$ cat config.mk
export PLATFORM = ihp-sg13g2
export DESIGN_NAME = rr_regfile
export DESIGN_NICKNAME = d
export VERILOG_FILES = /design/src/rtl/rr_regfile.sv
export SDC_FILE = /design/constraint.sdc
export NUM_CORES = 2
export LEC_CHECK = 0
export BUFFER_PORTS_ARGS = -buffer_cell sg13g2_buf_4
export CAP_MARGIN = 10
export CORE_ASPECT_RATIO = 0.5
export CORE_MARGIN = 35
export CORE_UTILIZATION = 39
export CTS_BUF_LIST = sg13g2_buf_8
export DETAILED_ROUTE_END_ITERATION = 16
export PLACE_DENSITY = 0.57
export REMOVE_ABC_BUFFERS = 1
export SKIP_LAST_GASP = 1
export SYNTH_ARGS = -nofsm -noshare
export SYNTH_HDL_FRONTEND = slang
export SYNTH_SLANG_ARGS = --single-unit
$ cat constraint.sdc
create_clock -name clk -period 1 [get_ports clk]
set_input_delay 0.05 -clock clk [delete_from_list [all_inputs] [get_ports clk]]
set_output_delay 0.05 -clock clk [all_outputs]
set_load 0.02 [all_outputs]
$ cat src/rtl/rr_regfile.sv
// rtl/rr_regfile.sv - register-read stage: 32-entry regfile, write-first bypass, load-use stall
module rr_regfile #(
    parameter int DATA_W = 32,
    parameter int ADDR_W = 5,
    parameter int CNT_W  = 16
) (
    input  logic              clk,
    input  logic              reset,
    input  logic [ADDR_W-1:0] idrr_rs,
    input  logic [ADDR_W-1:0] idrr_rt,
    input  logic              idrr_uses_rt,
    input  logic              wb_regwrite,
    input  logic [ADDR_W-1:0] wb_rd,
    input  logic [DATA_W-1:0] wb_data,
    input  logic              rrex_memread,
    input  logic [ADDR_W-1:0] rrex_rt,
    output logic [DATA_W-1:0] data1,
    output logic [DATA_W-1:0] data2,
    output logic              stall,
    output logic [CNT_W-1:0]  stall_count
);

    localparam int NREG = 1 << ADDR_W;

    logic [DATA_W-1:0] regs_q [NREG];
    logic [DATA_W-1:0] regs_d [NREG];
    logic [CNT_W-1:0]  stall_count_q;
    logic [CNT_W-1:0]  stall_count_d;
    logic              wb_commit;

    // r0 is hardwired to zero, so a write to it is dropped entirely
    assign wb_commit = wb_regwrite && (wb_rd != '0);

    // Read port with write-first bypass; r0 always reads zero
    function automatic logic [DATA_W-1:0] read_port(input logic [ADDR_W-1:0] idx);
        logic [DATA_W-1:0] val;
        if (idx == '0) begin
            val = '0;
        end else if (wb_regwrite && (wb_rd == idx)) begin
            val = wb_data;
        end else begin
            val = regs_q[idx];
        end
        return val;
    endfunction

    // Next-state of the register array: at most one entry updated per cycle
    always_comb begin
        regs_d = regs_q;
        if (wb_commit) begin
            regs_d[wb_rd] = wb_data;
        end
        regs_d[0] = '0;
    end

    // Load-use hazard and saturating stall counter next-state
    always_comb begin
        stall = rrex_memread && (rrex_rt != '0) &&
                ((rrex_rt == idrr_rs) || (idrr_uses_rt && (rrex_rt == idrr_rt)));
        stall_count_d = stall_count_q;
        if (stall && (stall_count_q != {CNT_W{1'b1}})) begin
            stall_count_d = stall_count_q + {{(CNT_W-1){1'b0}}, 1'b1};
        end
    end

    // Combinational read data toward the RR/EX register
    always_comb begin
        data1 = read_port(idrr_rs);
        data2 = read_port(idrr_rt);
    end

    // State registers; reset clears every entry and the counter immediately
    always_ff @(posedge clk or negedge reset) begin
        if (!reset) begin
            for (int i = 0; i < NREG; i++) begin
                regs_q[i] <= '0;
            end
            stall_count_q <= '0;
        end else begin
            regs_q        <= regs_d;
            stall_count_q <= stall_count_d;
        end
    end

    assign stall_count = stall_count_q;

endmodule

==> reports/qor.yml <==
overflow: 0
rrSetupSlack_ns: -0.13
swShare: 0.204
fp.dieW_um: 795
post-route-period-util: 1.92
root_buffer: "buf_8"
via_count: 42800
diodes: 0
ys_seq_area_frac: 0.482
clk_path_buf_depth: 4
dr.first_iter.drc_count: 2797
cp-start-kind: "flop"
avgViaCountPerCell: 7.26
netlist_instances: 4076
ios: 138
cts_max_level: 5
area_growth_pct: 24.3
power_frac_seq: 0.599
nWellTaps: 0
grt_max_degree: 17
layout-drive-gt1-share: 0.236
fmax_mhz: 520
layout_common_cells: "mux2_1 (1,167), buf_1 (1,157), dfrbpq_1 (867), buf_8 (496), mux4_1 (408)"
cts_sinks: 1008
slew_viol_final: 0
rows: 95
drc_errors: 0
antenna_found_initial: 0
p_switching_mw: 23.2
avgSynthCellArea_um2: 25.1
setup_viol: 109
ys.flop_type: "dfrbpq_1"
wl_metal2_um: 145000
core_mm2: 0.260
start_util: 0.394
wl_per_cell_um: 50.4
synth.distinct_cells: 34
timing.hold.ws_ns: 0.00836
crit_fanout: 3
drt_wl_total_um: 297000
internal_power_mw: 90.8
violations: "fanout limit, setup timing"
cts_tree: "built"
drv_fanout: 1
clk_pin_slew_ns: 0.03
combPwrFrac: 0.188
critPathCaptureType: "output pin"
die_area_mm2: 0.344
die_y_um: 432
grt_first_pass_wirelength_um: 413000
yosys_warnings: 1
io_buffers: 137
pwr_density_cell_mw_per_mm2: 896
worst_pin_slew_ns: 0.412
ir_drop_v: 0.0317
leakage_nw: 9430
period_needed_ns: 1.92
track_usage: 0.107
rsz0062_at_grt: "true"
cts_made_buffers: 175
clk_latency_ns: 0.49
route.metal4.wl_um: 10200
grt_pass1_vias: 44700
dr.pass1.iters: 5
max_slew_margin: 0.836
finalClockSkew_ns: 0.00711
tns_ns: -37.08
cap_violations: 0
ant_nets: 0
top_layer_used: "Metal5"
hpwl_um: 226000
setup_slack_ns: -0.923
crit_chain: "mux2_1 > a221oi_1 > nor2_1 > a22oi_1 > or2_1 > nand3_1 > buf_4 > buf_8"
synth_area_mm2: 0.102
slowest_stage: "nand3_1"
nets: 5951
ys_seq_elements: 1008
gp_congestion: 0.482
required_ns: 0.95
hp-class: "input pin to async pin"
dr_wl_metal3_um: 141000
power_frac_clock: 0.213
run_status: "complete, but fails checks"
critPathMaxStageDelay_ns: 0.25
hold_viol: 0
crit_type: "flop to output pin"
arrival_ns: 1.87
final_common_cell: "mux2_1"
## sequential cells by signal, summed over array words and instances, names as in the netlist
name	count
regs_q	992
stall_count	16
## worst max-delay path: cells and delay by family, from the launching register on
kind            cells  cell delay [ns]
simple gates        3             0.45
compound gates      2             0.39
buf+inv             2             0.24
flops               1             0.19
mux                 1             0.12
## Yosys cell counts, drive strengths merged (6+ instances only)
library cell	instances	area (µm²)
nand3	70	635
a22oi	106	1150
xor2	14	203
nor4	32	381
xnor2	17	247
a221oi	104	1510
dfrbpq	1008	49400
nand2b	95	862
nor3	42	388
mux2	1169	21200
and2	10	90.7
inv	33	187
nand2	79	573
nor2	151	1120
nor2b	31	281
o21ai	112	1020
a21o	12	152
nand4	15	163
or2	6	54.4
buf	509	6700
mux4	408	15500
a21oi	40	363
## layout make-up
type	count	area (µm²)
clock buffers	177	4170
fillers	13900	133000
inverters	33	203
multi-input cells	2526	46700
flip-flops and latches	1008	49600
repair buffers	2150	26500
## per-layer routing
layer	global-route usage	vias to the layer above
Metal4	0.00173	22
Metal2	0.244	21200
Metal1	-	20300
Metal3	0.186	1252
Metal5	0	-
## cells by family after synthesis
family	share of synthesized area
AO/OA/AOI/OAI	0.0409
multiplexers	0.359
buffers and inverters	0.0673
AND/OR/NAND/NOR	0.0461
flip-flops	0.482
XOR/XNOR	0.00440
## path summary, 6_finish.rpt
| check | startpoint | end | cells after the start |
|---|---|---|---|
| setup / recovery | regs_q[936]$_DFFE_PN0P_ | data1[8] | 8 |
| hold / removal | reset | regs_q[42]$_DFFE_PN0P_ | 3 |
| setup reg to reg | stall_count[7]$_DFFE_PN0P_ | stall_count[7]$_DFFE_PN0P_ | 9 |
| hold reg to reg | stall_count[9]$_DFFE_PN0P_ | stall_count[9]$_DFFE_PN0P_ | 1 |
| max in group asynchronous | reset | regs_q[590]$_DFFE_PN0P_ | 6 |
| min in group clk | rrex_memread | stall_count[11]$_DFFE_PN0P_ | 7 |
## timing repair
item                                    in CTS  in global routing
resized for setup                          257                123
endpoints found under the setup margin     120                268
pin swaps                                  129                110
gates cloned                                 0                  0
setup buffers                               72                 40
endpoints found under the hold margin      840                  3
hold buffers                                35                  1
## power groups by stage
stage / sequential [mW] / combinational [mW] / clock [mW]
after global routing: 68.7 / 22.8 / 25.7
after detailed placement: 68.4 / 20.2 / 0
after global placement: 68.1 / 19.9 / 0
final: 68.3 / 21.5 / 24.3
after floorplan: 67.6 / 10.6 / 0
after CTS: 68.0 / 21.0 / 24.1
## through the flow
stage | worst slack, ns | instances | cell area (µm²) | total power [mW] | util
2_1_floorplan | -1.88 | 3567 | 95700 | 78.1 | -
3_3_place_gp | -0.865 | 5580 | 120000 | 88.0 | 0.462
3_5_place_dp | -0.895 | 5589 | 120000 | 88.6 | 0.462
4_1_cts | -1.01 | 5861 | 127000 | 113 | 0.487
5_1_grt | -1.07 | 5894 | 127000 | 117 | 0.489
6_report | -0.923 | 5894 | 127000 | 114 | 0.489
Note: power is estimated with default switching activity, not from simulation.
